<file path="config.mk">
export PLATFORM = ihp-sg13g2
export DESIGN_NAME = ntt_butterfly_stage
export DESIGN_NICKNAME = d
export VERILOG_FILES = /design/src/rtl/ntt_butterfly_stage.sv
export SDC_FILE = /design/constraint.sdc
export NUM_CORES = 1
export LEC_CHECK = 0
export CORE_MARGIN = 30
export CORE_UTILIZATION = 47
export DETAILED_ROUTE_END_ITERATION = 8
export DONT_BUFFER_PORTS = 1
export SYNTH_ARGS = -nofsm -noshare
export SYNTH_HDL_FRONTEND = slang
export SYNTH_SLANG_ARGS = --single-unit
</file>
<file path="constraint.sdc">
create_clock -name clk -period 5.1 [get_ports clk]
set_input_delay 1.02 -clock clk [delete_from_list [all_inputs] [get_ports clk]]
set_output_delay 1.02 -clock clk [all_outputs]
set_load 0.05 [all_outputs]
</file>
<file path="src/rtl/ntt_butterfly_stage.sv">
// ntt_butterfly_stage: streaming radix-2 CT butterfly (a+w*b, a-w*b mod q) using a bit-serial modular multiplier.
// Define NTT_BFLY_RANGE_CHECK_EN to zero out-of-range inputs and raise the sticky range_err flag.
module ntt_butterfly_stage #(
  parameter int data_width = 32,
  parameter int modulus = 3329
) (
  input  logic                  clk,
  input  logic                  reset,
  input  logic [data_width-1:0] in_stream,
  input  logic                  in_valid,
  input  logic [data_width-1:0] twiddle,
  output logic                  in_ready,
  output logic [data_width-1:0] out_stream,
  output logic                  out_valid,
  output logic                  busy,
  output logic                  range_err
);
  localparam logic [data_width:0] Q = (data_width+1)'(modulus);
  localparam int CW = $clog2(data_width + 1);
  typedef enum logic [2:0] {S_IDLE, S_WAIT_B, S_MUL, S_OUT_SUM, S_OUT_DIF} state_t;
  state_t state_q, state_d;
  logic [data_width-1:0] a_q, a_d, b_q, b_d, w_q, w_d, out_q, out_d, a_in, w_in;
  logic [data_width:0] r_q, r_d, r_dbl, r_red, r_add, r_nxt, sum, sum_r, dif;
  logic [CW-1:0] cnt_q, cnt_d;
  logic ov_q, ov_d, xfer;
  assign in_ready = !reset && (state_q == S_IDLE || state_q == S_WAIT_B);
  assign xfer = in_valid && in_ready;
  assign busy = state_q != S_IDLE;
  assign out_stream = out_q;
  assign out_valid = ov_q;
`ifdef NTT_BFLY_RANGE_CHECK_EN
  logic a_bad, w_bad, range_err_q, range_err_d;
  assign a_bad = {1'b0, in_stream} >= Q;
  assign w_bad = {1'b0, twiddle} >= Q;
  assign a_in = a_bad ? '0 : in_stream;
  assign w_in = w_bad ? '0 : twiddle;
  assign range_err_d = range_err_q | (xfer & ((state_q == S_IDLE & a_bad) | (state_q == S_WAIT_B & (a_bad | w_bad))));
  always_ff @(posedge clk) range_err_q <= reset ? 1'b0 : range_err_d;
  assign range_err = range_err_q;
`else
  assign a_in = in_stream;
  assign w_in = twiddle;
  assign range_err = 1'b0;
`endif
  // One MSB-first double-and-add step; r stays below q so W+1 bits never overflow.
  assign r_dbl = r_q << 1;
  assign r_red = r_dbl >= Q ? r_dbl - Q : r_dbl;
  assign r_add = r_red + {1'b0, b_q};
  assign r_nxt = w_q[data_width-1] ? (r_add >= Q ? r_add - Q : r_add) : r_red;
  assign sum = {1'b0, a_q} + r_q;
  assign sum_r = sum >= Q ? sum - Q : sum;
  assign dif = {1'b0, a_q} >= r_q ? {1'b0, a_q} - r_q : {1'b0, a_q} + Q - r_q;
  always_comb begin
    state_d = state_q;
    a_d = a_q;
    b_d = b_q;
    w_d = w_q;
    r_d = r_q;
    cnt_d = cnt_q;
    out_d = out_q;
    ov_d = 1'b0;
    case (state_q)
      S_IDLE: begin
        a_d = xfer ? a_in : a_q;
        state_d = xfer ? S_WAIT_B : S_IDLE;
      end
      S_WAIT_B: if (xfer) begin
        b_d = a_in;
        w_d = w_in;
        r_d = '0;
        cnt_d = '0;
        state_d = S_MUL;
      end
      S_MUL: begin
        r_d = r_nxt;
        w_d = w_q << 1;
        cnt_d = cnt_q + 1'b1;
        state_d = cnt_q == CW'(data_width - 1) ? S_OUT_SUM : S_MUL;
      end
      S_OUT_SUM: begin
        out_d = data_width'(sum_r);
        ov_d = 1'b1;
        state_d = S_OUT_DIF;
      end
      S_OUT_DIF: begin
        out_d = data_width'(dif);
        ov_d = 1'b1;
        state_d = S_IDLE;
      end
      default: state_d = S_IDLE;
    endcase
  end
  always_ff @(posedge clk) begin
    if (reset) begin
      state_q <= S_IDLE;
      a_q <= '0;
      b_q <= '0;
      w_q <= '0;
      r_q <= '0;
      cnt_q <= '0;
      out_q <= '0;
      ov_q <= 1'b0;
    end else begin
      state_q <= state_d;
      a_q <= a_d;
      b_q <= b_d;
      w_q <= w_d;
      r_q <= r_d;
      cnt_q <= cnt_d;
      out_q <= out_d;
      ov_q <= ov_d;
    end
  end
endmodule

</file>
# After elaboration in Yosys (flattened, before gate mapping)
# Cells that the tools add are included.
[word_totals] elab_cells=56 latch_bits=0 mem_bits_ro=0 input_bits=67 mem_bits_rw=0 reg_bits=171 n_memories=0 out_inout_bits=36
[classes] div_mod_pow=0 addsub=9 n_mul=0 muxes=17 n_lt_le_gt_ge=4 shifts=0 bitwise_logic=0 eq_ne=6 reduce_logical=12
[ops] op="33-bit two-way mux" count=4
[ops] op="32-bit one-hot mux with 2 select lines" count=2
[ops] op="33-bit by 12-bit >= comparator with 1-bit output, second input constant" count=3
[ops] op="32-bit two-way mux" count=3
[ops] op="33-bit one-hot mux with 2 select lines" count=1
[ops] op="33-bit by 12-bit subtractor with 33-bit output, second input constant" count=2
[ops] op="32-bit subtractor" count=2
[ops] op="32-bit by 33-bit adder with 33-bit output" count=1
[ops] op="33-bit by 32-bit adder with 33-bit output" count=1
[ops] op="32-bit by 33-bit >= comparator with 1-bit output" count=1
[ops] op="32-bit by 12-bit adder with 32-bit output, second input constant" count=1
[ops] op="32-bit by 12-bit subtractor with 32-bit output, second input constant" count=1
[ops] op="3-bit one-hot mux with 4 select lines" count=1
[ops] op="6-bit one-hot mux with 2 select lines" count=1
[ops] op="6-bit by 1-bit adder with 6-bit output, second input constant" count=1
[ops] op="3-bit by 2-bit equality test with 1-bit output, second input constant" count=2
[ops] op="6-bit by 5-bit equality test with 1-bit output, second input constant" count=1
[ops] op="6-bit two-way mux" count=1
[ops] op="2-bit AND reduction" count=3
[ops] op="2-bit nonzero test" count=2
[ops] op="3-bit by 1-bit equality test with 1-bit output, second input constant" count=1
[ops] op="3-bit equality test, second input constant" count=1
[ops] op="3-bit zero test" count=1
[ops] op="1-bit two-way mux" count=3
[ops] op="other kinds (7)" count=8

# Logic depth before layout (Yosys ltp)
# Gate-level depths: netlist of the first run.
[logic_depth] depth_word=7 depth_mapped=34

# Worst setup path after synthesis of the first run
# No wires, ideal clock.
[synth_timing] path_type="register -> register" start="register r_q[2]" end="register r_q[2]" n_path_buf=9 arrival_time_ps=3683 required_time_ps=4976 slack_ps=1293 synth_period_minus_slack_ps=3807 path_stages_with_launch=33 path_cell_list="dfrbpq_1 > buf_8 > nor4_2 > buf_4 > a21oi_2 > nor2_2 > buf_8 > a22oi_1 > xnor2_1 > buf_4 > xnor2_1 > or4_1 > nor4_2 > o21ai_1 > a21o_1 > buf_2 > or3_1 > nand3_1 > and4_1 > and4_1 > buf_8 > and4_1 > buf_8 > and4_1 > buf_8 > nand2_2 > buf_8 > nand3_1 > nand4_1 > xor2_1 > a22oi_1 > xnor2_1 > o21ai_1"
[synth_via] elab_chain_cells=7 word_cells_on_any_way=9 cone_classes="3 x add/sub; 2 x order compare; 4 x mux"
[synth_rtl] item="start: declaration" line="23" rtl="logic [data_width:0] r_q, r_d, r_dbl, r_red, r_add, r_nxt, sum, sum_r, dif;"
[synth_rtl] item="start signal: assignment" line="108" rtl="r_q <= r_d;"
[synth_rtl] item="33-bit by 12-bit >= comparator with 1-bit output / 33-bit by 12-bit subtractor with 33-bit output (equally long branches)" line="47" rtl="assign r_red = r_dbl >= Q ? r_dbl - Q : r_dbl;"
[synth_rtl] item="33-bit two-way mux (*)" line="47"
[synth_rtl] item="33-bit by 32-bit adder with 33-bit output" line="48" rtl="assign r_add = r_red + {1'b0, b_q};"
[synth_rtl] item="33-bit by 12-bit subtractor with 33-bit output / 33-bit by 12-bit >= comparator with 1-bit output (equally long branches)" line="49" rtl="assign r_nxt = w_q[data_width-1] ? (r_add >= Q ? r_add - Q : r_add) : r_red;"
[synth_rtl] item="33-bit two-way mux" line="49"
[synth_rtl] item="33-bit two-way mux (*)" line="49"
[synth_rtl] item="33-bit one-hot mux with 2 select lines (*)" line="62" rtl="case (state_q)"
# Mark *: on every way between the ends. The rest lies on a longest branch, timed or not.
# A chain may end at the register's enable or synchronous reset.

# Worst setup path in the final report of the first run
[layout_timing] start="register r_q[2]" end="register out_q[30], in the netlist out_stream[30]"
[layout_via] elab_chain_cells=4 word_cells_on_any_way=9 cone_classes="4 x add/sub; 2 x order compare; 3 x mux"
[layout_rtl] item="32-bit by 33-bit adder with 33-bit output" line="50" rtl="assign sum = {1'b0, a_q} + r_q;"
[layout_rtl] item="32-bit by 12-bit subtractor with 32-bit output / 33-bit by 12-bit >= comparator with 1-bit output (equally long branches)" line="51" rtl="assign sum_r = sum >= Q ? sum - Q : sum;"
[layout_rtl] item="32-bit two-way mux" line="51"
[layout_rtl] item="32-bit one-hot mux with 2 select lines (*)" line="62"
[layout_rtl] item="end signal: assignment" line="110" rtl="out_q <= out_d;"
[layout_rtl] item="end: declaration" line="22" rtl="logic [data_width-1:0] a_q, a_d, b_q, b_d, w_q, w_d, out_q, out_d, a_in, w_in;"
# Marked as above.

==> results of run 1 <==
## repair_timing
item                                    CTS  global route
setup buffers                             0            15
gates resized for setup                   0             4
endpoints found under the setup margin    0            29
endpoints found under the hold margin     0             0
## flip-flops by register name, indices dropped and copies added (netlist names)
name	flops
out_valid	1
b_q	32
out_stream	32
w_q	32
a_q	32
cnt_q	6
state_q	3
r_q	33
## worst max-delay path, delay by kind of cell (launching register included)
kind,cells,cell delay [ps]
compound gates,14,2610
simple gates,7,1160
buf+inv,4,490
flops,1,230
xor+xnor,1,140
## per-layer routing
metal   vias to the layer above  part of all wire, %  track usage, %
Metal1                    10900                    -               -
Metal2                    10400                   46            25.2
Metal3                     1125                   46            17.9
Metal4                       15                  7.9            1.09
Metal5                        -                 0.13               0
## how the worst max path moves through the flow
stage                     slack, ps  cells past startpoint                           to                start
after detailed placement        210                     24  out_stream[16]$_SDFFE_PP0P_  r_q[1]$_SDFFE_PP0P_
after CTS                       110                     24  out_stream[15]$_SDFFE_PP0P_  r_q[1]$_SDFFE_PP0P_
final                           340                     26  out_stream[30]$_SDFFE_PP0P_  r_q[2]$_SDFFE_PP0P_
after global routing              6                     26          r_q[2]$_SDFFE_PP0P_  r_q[2]$_SDFFE_PP0P_
after floorplan                1290                     32          r_q[2]$_SDFFE_PP0P_  r_q[2]$_SDFFE_PP0P_
after global placement          280                     24   out_stream[8]$_SDFFE_PP0P_  r_q[1]$_SDFFE_PP0P_
## stage by stage
stage / util (%) / setup slack [ps] / cells / instance area [sq um] / hold WS (ps)
floorplan: - / 1290 / 3334 / 37800 / 276
global placement: 46.8 / 278 / 3176 / 36000 / 287
detailed placement: 46.8 / 207 / 3176 / 36000 / 293
CTS: 49.8 / 107 / 3236 / 38300 / 300
global route: 50.0 / 6.10 / 3251 / 38400 / 316
finish: 50.0 / 345 / 3251 / 38400 / 297
## cells in the final DEF, fill, tap and decap left out, drive strengths merged, types with 113 or more instances in the layout
cell type | Yosys | layout
a21oi | 336 | 336
buf | 396 | 302
dfrbpq | 171 | 171
nand2 | 488 | 488
nand3 | 113 | 113
nor2 | 321 | 321
nor3 | 125 | 125
o21ai | 275 | 275
tiehi | 1 | 171
xnor2 | 160 | 160
## final cells by class
| cell class | instances | area, sq um |
|---|---|---|
| repair buffers | 253 | 1880 |
| multi-input cells | 2499 | 24100 |
| flip-flops and latches | 171 | 8380 |
| clock buffers | 49 | 2220 |
| inverters | 96 | 528 |
| fillers | 4783 | 38400 |
| clock inverters | 11 | 59.9 |
| tie cells | 172 | 1250 |
## cells by family after synthesis
family | count (synthesis) | share of synthesized area [%]
buffers and inverters | 492 | 11.1
other | 2 | 0.0397
XOR/XNOR | 196 | 7.79
AND/OR/NAND/NOR | 1439 | 33.6
AO/OA/AOI/OAI | 836 | 23.1
flip-flops | 171 | 22.9
multiplexers | 28 | 1.39
==> impl_metrics.yaml, run 1 <==
outcome:
  status: "complete, but fails checks"
  violations: "max-fanout violations"
die:
  die_y_microns: 339
  io_pins: 103
  dieWidth_microns: 339
  dieArea_sq_mm: 0.115
  core_area_sq_mm: 0.0768
  rows: 73
  taps: 0
  start_util_pct: 47.6
drt:
  dr.pass1.iters: 7
  routed-wl-metal4_mm: 7.82
  wl_metal3_mm: 45.5
  ant_nets: 0
  drt-metal2-wl_mm: 45.2
  route.vias.total: 22400
  viasPerCell: 6.88
  drc: 0
  drtIter0Drc: 1782
  avgRoutedWirePerCell_microns: 30.4
  totalWireLength_mm: 98.7
global_routing:
  antenna_found_initial: 0
  grt_max_degree: 148
  grt_pass1_wl_mm: 148
  grt_pass1_vias: 21100
  grt_use_total_pct: 10.8
  overflow: 0
synth:
  synth_ff_type: "dfrbpq_1"
  yosysTopAreaCell: "dfrbpq_1"
  ys_seq_area_share_pct: 22.9
  syn_area_per_cell_sq_um: 11.6
  synth_common_cells: "nand2_1 (483), a21oi_1 (329), nor2_1 (315), buf_1 (279), o21ai_1 (275)"
  synth.area.top_cells: "dfrbpq_1 (23%), nand2_1 (9.6%), a21oi_1 (8.2%)"
  synth_most_common_cell: "nand2_1"
  synth_area_sq_mm: 0.0365
  synth_seq_cells: 171
  synth_top_area_share_pct: 22.9
  ys_types: 41
  yosysWarnings: 1
  synthCells: 3164
min_path:
  holdCritStartpoint: "a_q[8]$_SDFFE_PP0P_"
  hold_depth: 2
  whs_endpoint: "a_q[8]$_SDFFE_PP0P_"
  hp-class: "reg -> reg"
setup_path:
  worstSetupPathType: "reg -> reg"
  crit_path_start_kind: "flip-flop"
  cpMostUsedCell: "o21ai_1"
  required_ps: 5260
  cp_slowest_stage_delay_ps: 370
  end_kind: "flip-flop"
  critPathArrivalTime_ps: 4920
  r2r_start: "r_q[2]$_SDFFE_PP0P_"
  r2r_setup_slack_ps: 340
  slowest_stage: "o21ai_1"
  crit_path_max_fanout: 8
  r2r_end: "out_stream[30]$_SDFFE_PP0P_"
  r2r_cells: 26
timing:
  max_freq_mhz: 210
  worst_slew_pin_slew_ps: 975
  rsz0062_at_grt: "no"
  min_period_ps: 4760
  drv_fanout: 1
  setup_viol: 0
  skew_ps: 8.27
  finalCritPeriodShare_pct: 93.2
  fin_tns_setup_ps: 0
  finalMaxSlewViolations: 0
  maxSlewHeadroom_pct: 61.1
  hold_viol: 0
clocking:
  postCtsHoldBufs: 0
  clk_pin_slew_ps: 20
  cts.sinks: 171
  clk_latency_ps: 310
  clk_path_buf_depth: 3
  htree_levels: 5
  root_buffer: "buf_16"
  numCtsBuffers: 49
  cts_tree: "done"
job:
  drv_cap: 0
final_layout:
  area_growth_pct: 5.11
  n_antenna_cell: 0
  final_nets: 3309
  drive_gt1_share_pct: 3.35
placement:
  place_hpwl_mm: 78.6
  place.gp.congestion: 0.569
  port_buffers: 0
Power of run 1 is left out: the tool's default activity adds up to more than one toggle a clock period on the data nets, which glitch-free logic cannot reach.
==> inputs of run 2 (changes only) <==
clock period = 4.31 ns   (was 5.1 ns; I/O delays follow)
==> run 2 against run 1 <==
Against the previous run: the flow still finishes with violations (max-fanout violations); clock-buffer cell count stayed put; setup slack got worse by 190 ps; non-clock buffer count rose by 155; worst hold slack lost 3.6 ps; core utilization is 1.9 points higher; via count grew 2.4%; fmax rose by 14%; sequential share of layout area shrank 0.79 points; first-iteration DRC count down 0.67%; die area did not move; register-to-register slack worse by 190 ps; largest cell class unchanged; highest routed layer unchanged.
==> impl_metrics.yaml, run 2 (synthesis results as in run 1) <==
outcome:
  status: "complete, but fails checks"
  violations: "max-fanout violations"
clocking:
  cts_tree: "done"
  clk_latency_ps: 320
  clk_pin_slew_ps: 20
  postCtsHoldBufs: 0
  root_buffer: "buf_16"
  htree_levels: 5
  cts.sinks: 171
  numCtsBuffers: 49
  clk_path_buf_depth: 3
timing:
  hold_viol: 0
  max_freq_mhz: 241
  finalCritPeriodShare_pct: 96.4
  min_period_ps: 4150
  finalMaxSlewViolations: 0
  setup_viol: 0
  maxSlewHeadroom_pct: 74.1
  drv_fanout: 1
  skew_ps: 28.7
  worst_slew_pin_slew_ps: 651
final_layout:
  final_cell_mix: "nand2_1 (481), buf_1 (340), a21oi_1 (320), nor2_1 (311), o21ai_1 (275)"
  stdcell_count: 3406
  layout_commonest_cell: "nand2_1"
  n_antenna_cell: 0
  fill_cells: 4669
  largest-register: "r_q"
  area_growth_pct: 9.17
  drive_gt1_share_pct: 5.81
  final_nets: 3464
  largest_reg_flops: 33
global_routing:
  overflow: 0
  grt_pass1_wl_mm: 148
  grt_pass1_vias: 21400
  grt_max_degree: 148
  antenna_found_initial: 0
  grt_use_total_pct: 10.8
setup_path:
  required_ps: 4470
  crit_path_max_fanout: 8
  cp_slowest_stage_delay_ps: 350
  crit_path_start_kind: "flip-flop"
  worst-path-buf-inv: 8
  r2r_end: "out_stream[4]$_SDFFE_PP0P_"
  r2r_cells: 28
  r2r_setup_slack_ps: 160
  slowest_stage: "a221oi_1"
  worstSetupPathType: "reg -> reg"
  end_kind: "flip-flop"
  critPathArrivalTime_ps: 4310
  cp_top_family: "compound AO/OA/AOI/OAI gates"
  r2r_start: "r_q[1]$_SDFFE_PP0P_"
die:
  io_pins: 103
  rows: 73
  die_y_microns: 339
  taps: 0
  start_util_pct: 47.6
  dieWidth_microns: 339
  core_area_sq_mm: 0.0768
  dieArea_sq_mm: 0.115
drt:
  drc: 0
  dr.pass1.iters: 5
  viasPerCell: 6.73
  totalWireLength_mm: 99.2
  route.vias.total: 22900
  avgRoutedWirePerCell_microns: 29.1
  drtIter0Drc: 1770
  ant_nets: 0
placement:
  port_buffers: 0
  place_hpwl_mm: 78.5
  place.gp.congestion: 0.517
  dp.cells: 3256
min_path:
  hp-class: "reg -> reg"
  whs_endpoint: "a_q[22]$_SDFFE_PP0P_"
  holdCritStartpoint: "a_q[22]$_SDFFE_PP0P_"
  hold_depth: 2
job:
  drv_cap: 0
==> run 2: changes by cell type in the layout (fill, tap and decap cells not counted), sizes merged <==
cell  delta
buf    +155
==> run 2: what timing repair did <==
action / CTS / global route
setup buffers: 9 / 81
resized for setup: 6 / 57
gates cloned: 0 / 0
pin swaps: 8 / 68
setup endpoints to repair: 26 / 65
endpoints found under the hold margin: 0 / 0
==> run 2: final cells by class <==
type,count,area [sq um],area share (%)
Timing Repair Buffer,408,3210,8.05
Clock buffer,49,2220,5.57
Inverter,96,532,1.33
Clock inverter,11,59.9,0.150
Multi-Input combinational cell,2499,24200,60.8
Sequential cell,171,8380,21.0
Tie cell,172,1250,3.13
==> run 2: through the flow <==
stage | hold slack, ps | util, % | area (sq um) | worst slack, ps | setup TNS, ps
after CTS | 298 | 50.8 | 39000 | 8.03 | 0
after floorplan | 276 | - | 37800 | 503 | 0
final | 294 | 51.9 | 39900 | 156 | 0
after global routing | 293 | 51.9 | 39900 | -80.6 | -494
after detailed placement | 290 | 47.7 | 36600 | -85.3 | -607
after global placement | 288 | 47.7 | 36600 | 20.6 | 0
==> run 2: worst max-delay path by stage <==
stage | to | cells past startpoint | slack, ps | start
2_1_floorplan | r_q[2]$_SDFFE_PP0P_ | 32 | 500 | r_q[2]$_SDFFE_PP0P_
3_3_place_gp | out_stream[8]$_SDFFE_PP0P_ | 25 | 20 | r_q[1]$_SDFFE_PP0P_
3_5_place_dp | out_stream[11]$_SDFFE_PP0P_ | 26 | -90 | r_q[1]$_SDFFE_PP0P_
4_1_cts | r_q[7]$_SDFFE_PP0P_ | 26 | 8 | r_q[25]$_SDFFE_PP0P_
5_1_grt | r_q[29]$_SDFFE_PP0P_ | 32 | -80 | r_q[20]$_SDFFE_PP0P_
6_report | out_stream[4]$_SDFFE_PP0P_ | 28 | 160 | r_q[1]$_SDFFE_PP0P_
==> run 2: worst register-to-register path: cells and delay by family, from the launching register on <==
kind / cells / stage delay (ps)
AOI/OAI and AO/OA: 14 / 2130
xor gates and xnor gates: 1 / 100
buffers and inverters: 8 / 950
DFF: 1 / 210
and+or+nand+nor: 5 / 630
==> run 2: metal layers <==
layer   wire length [microns]  global-route usage [%]  vias to the layer above
Metal4                   8030                    1.07                       25
Metal5                    366                  0.0941                        -
Metal1                      -                       -                    11200
Metal3                  45000                    17.7                     1150
Metal2                  45800                    25.1                    10600
Power of run 2 is left out for the same reason.
==> inputs of run 3 (changes only) <==
CORE_UTILIZATION = 59   (was 47)
CTS_CLUSTER_DIAMETER = 200   (was unset)
PLACE_DENSITY = 0.78   (was unset)
==> run 3 against run 2 <==
Against the previous run: the run still ends with max-fanout violations unresolved; worst hold slack better by 9.9 ps; fmax down 0.94%; die area decreased by 17%; setup slack worse by 40 ps; clock-buffer cell count unchanged; via count grew 3.9%; non-clock buffer count up 23; largest cell class unchanged; highest routed layer unchanged; cell count rose by 0.68%; critical endpoint is now out_stream[28]$_SDFFE_PP0P_; clock skew shrank 18 ps.
==> impl_metrics.yaml, run 3 (synthesis results as in run 1) <==
setup_path:
  crit_path_start_kind: "flip-flop"
  cp_slowest_stage_delay_ps: 240
  required_ps: 4560
  critPathArrivalTime_ps: 4440
  crit_start: "r_q[2]$_SDFFE_PP0P_"
  worstSetupPathType: "reg -> reg"
  r2r_end: "out_stream[28]$_SDFFE_PP0P_"
  r2r_cells: 31
  crit_end: "out_stream[28]$_SDFFE_PP0P_"
  crit_path_max_fanout: 8
  slowest_stage: "a221oi_1"
  r2r_setup_slack_ps: 120
  end_kind: "flip-flop"
  r2r_start: "r_q[2]$_SDFFE_PP0P_"
timing:
  min_period_ps: 4190
  hold_viol: 0
  maxSlewHeadroom_pct: 74.4
  skew_ps: 10.4
  worst_slew_pin_slew_ps: 641
  max_freq_mhz: 238
  finalCritPeriodShare_pct: 97.3
  holdWs_ps: 304
  finalMaxSlewViolations: 0
  drv_fanout: 1
  setup_viol: 0
placement:
  place_hpwl_mm: 76.3
  place.gp.congestion: 0.590
  port_buffers: 0
final_layout:
  n_antenna_cell: 0
  layout_commonest_cell: "nand2_1"
  largest-register: "r_q"
  drive_gt1_share_pct: 6.10
  largest_reg_flops: 33
  final_cell_mix: "nand2_1 (481), buf_1 (358), a21oi_1 (322), nor2_1 (311), o21ai_1 (275)"
  final_nets: 3487
  area_growth_pct: 7.74
drt:
  avgRoutedWirePerCell_microns: 28.3
  drc: 0
  viasPerCell: 6.94
  totalWireLength_mm: 97.1
  drtIter0Drc: 2152
  ant_nets: 0
  dr.pass1.iters: 5
  route.vias.total: 23800
clocking:
  root_buffer: "buf_8"
  clk_latency_ps: 390
  cts_tree: "done"
  numCtsBuffers: 49
  clk_pin_slew_ps: 30
  cts.sinks: 171
  clk_path_buf_depth: 3
  htree_levels: 5
die:
  taps: 0
  rows: 65
  io_pins: 103
  start_util_pct: 59.8
  dieWidth_microns: 309
  dieArea_sq_mm: 0.0954
  core_area_sq_mm: 0.0611
  die_y_microns: 309
global_routing:
  grt_pass1_vias: 21300
  overflow: 0
  antenna_found_initial: 0
  grt_use_total_pct: 12.8
  grt_pass1_wl_mm: 144
  grt_max_degree: 148
job:
  drv_cap: 0
min_path:
  hp-class: "reg -> reg"
outcome:
  status: "complete, but fails checks"
  violations: "max-fanout violations"
[run 3: changes by cell type in the layout (fill, tap and decap cells not counted), moves of 3 or more]
cell    delta
nor3_1     -5
buf_16    -33
buf_1     +18
nor3_2     +5
buf_2      +3
buf_8     +33
[run 3: repair_timing]
action | CTS | global route
hold buffers | 0 | 0
resized for setup | 4 | 60
setup buffers | 6 | 96
endpoints found under the setup margin | 11 | 61
pin swaps | 4 | 81
[run 3: routing by layer]
layer,part of all wire (%),vias to the layer above,GRT usage [%],routed length (microns)
Metal1,-,11200,-,-
Metal2,45,10900,31.1,44100
Metal5,0.32,-,0,310
Metal3,43,1667,19.9,41900
Metal4,11,52,1.30,10800
[run 3: layout make-up]
type                    instances  area [sq um]
repair buffers                431          3400
clock buffers                  49          1500
flip-flops and latches        171          8390
fillers                      3340         21700
tie cells                     172          1250
inverters                      96           528
multi-input cells            2499         24200
clock inverters                11          59.9
[run 3: how the worst min path moves through the flow]
| stage | start | endpoint | slack (ps) | depth (start not counted) |
|---|---|---|---|---|
| 2_1_floorplan | cnt_q[4]$_SDFFE_PP0P_ | cnt_q[4]$_SDFFE_PP0P_ | 280 | 1 |
| 3_3_place_gp | a_q[22]$_SDFFE_PP0P_ | a_q[22]$_SDFFE_PP0P_ | 290 | 2 |
| 3_5_place_dp | a_q[22]$_SDFFE_PP0P_ | a_q[22]$_SDFFE_PP0P_ | 290 | 2 |
| 4_1_cts | a_q[22]$_SDFFE_PP0P_ | a_q[22]$_SDFFE_PP0P_ | 300 | 2 |
| 5_1_grt | w_q[14]$_SDFFE_PP0P_ | w_q[15]$_SDFFE_PP0P_ | 320 | 2 |
| 6_report | cnt_q[5]$_SDFFE_PP0P_ | cnt_q[5]$_SDFFE_PP0P_ | 300 | 2 |
[run 3: per-stage QoR]
| stage | TNS [ps] | instance area (sq um) | util (%) | instances | worst slack, ps |
|---|---|---|---|---|---|
| finish | 0 | 39400 | 64.5 | 3429 | 116 |
| global route | -765 | 39400 | 64.5 | 3429 | -99.8 |
| CTS | 0 | 38400 | 62.9 | 3333 | 1.71 |
| detailed placement | -287 | 36800 | 60.2 | 3267 | -123 |
| global placement | 0 | 36800 | 60.2 | 3267 | 79.4 |
| floorplan | 0 | 37800 | - | 3334 | 503 |
[run 3: worst max-delay path: cells and delay by family (launching register included)]
family	cells	cell delay [ps]
AOI/OAI and AO/OA	13	1730
and+or+nand+nor	9	1080
buffers and inverters	8	930
DFF	1	200
xor gates and xnor gates	1	100
Power of run 3 is left out for the same reason.
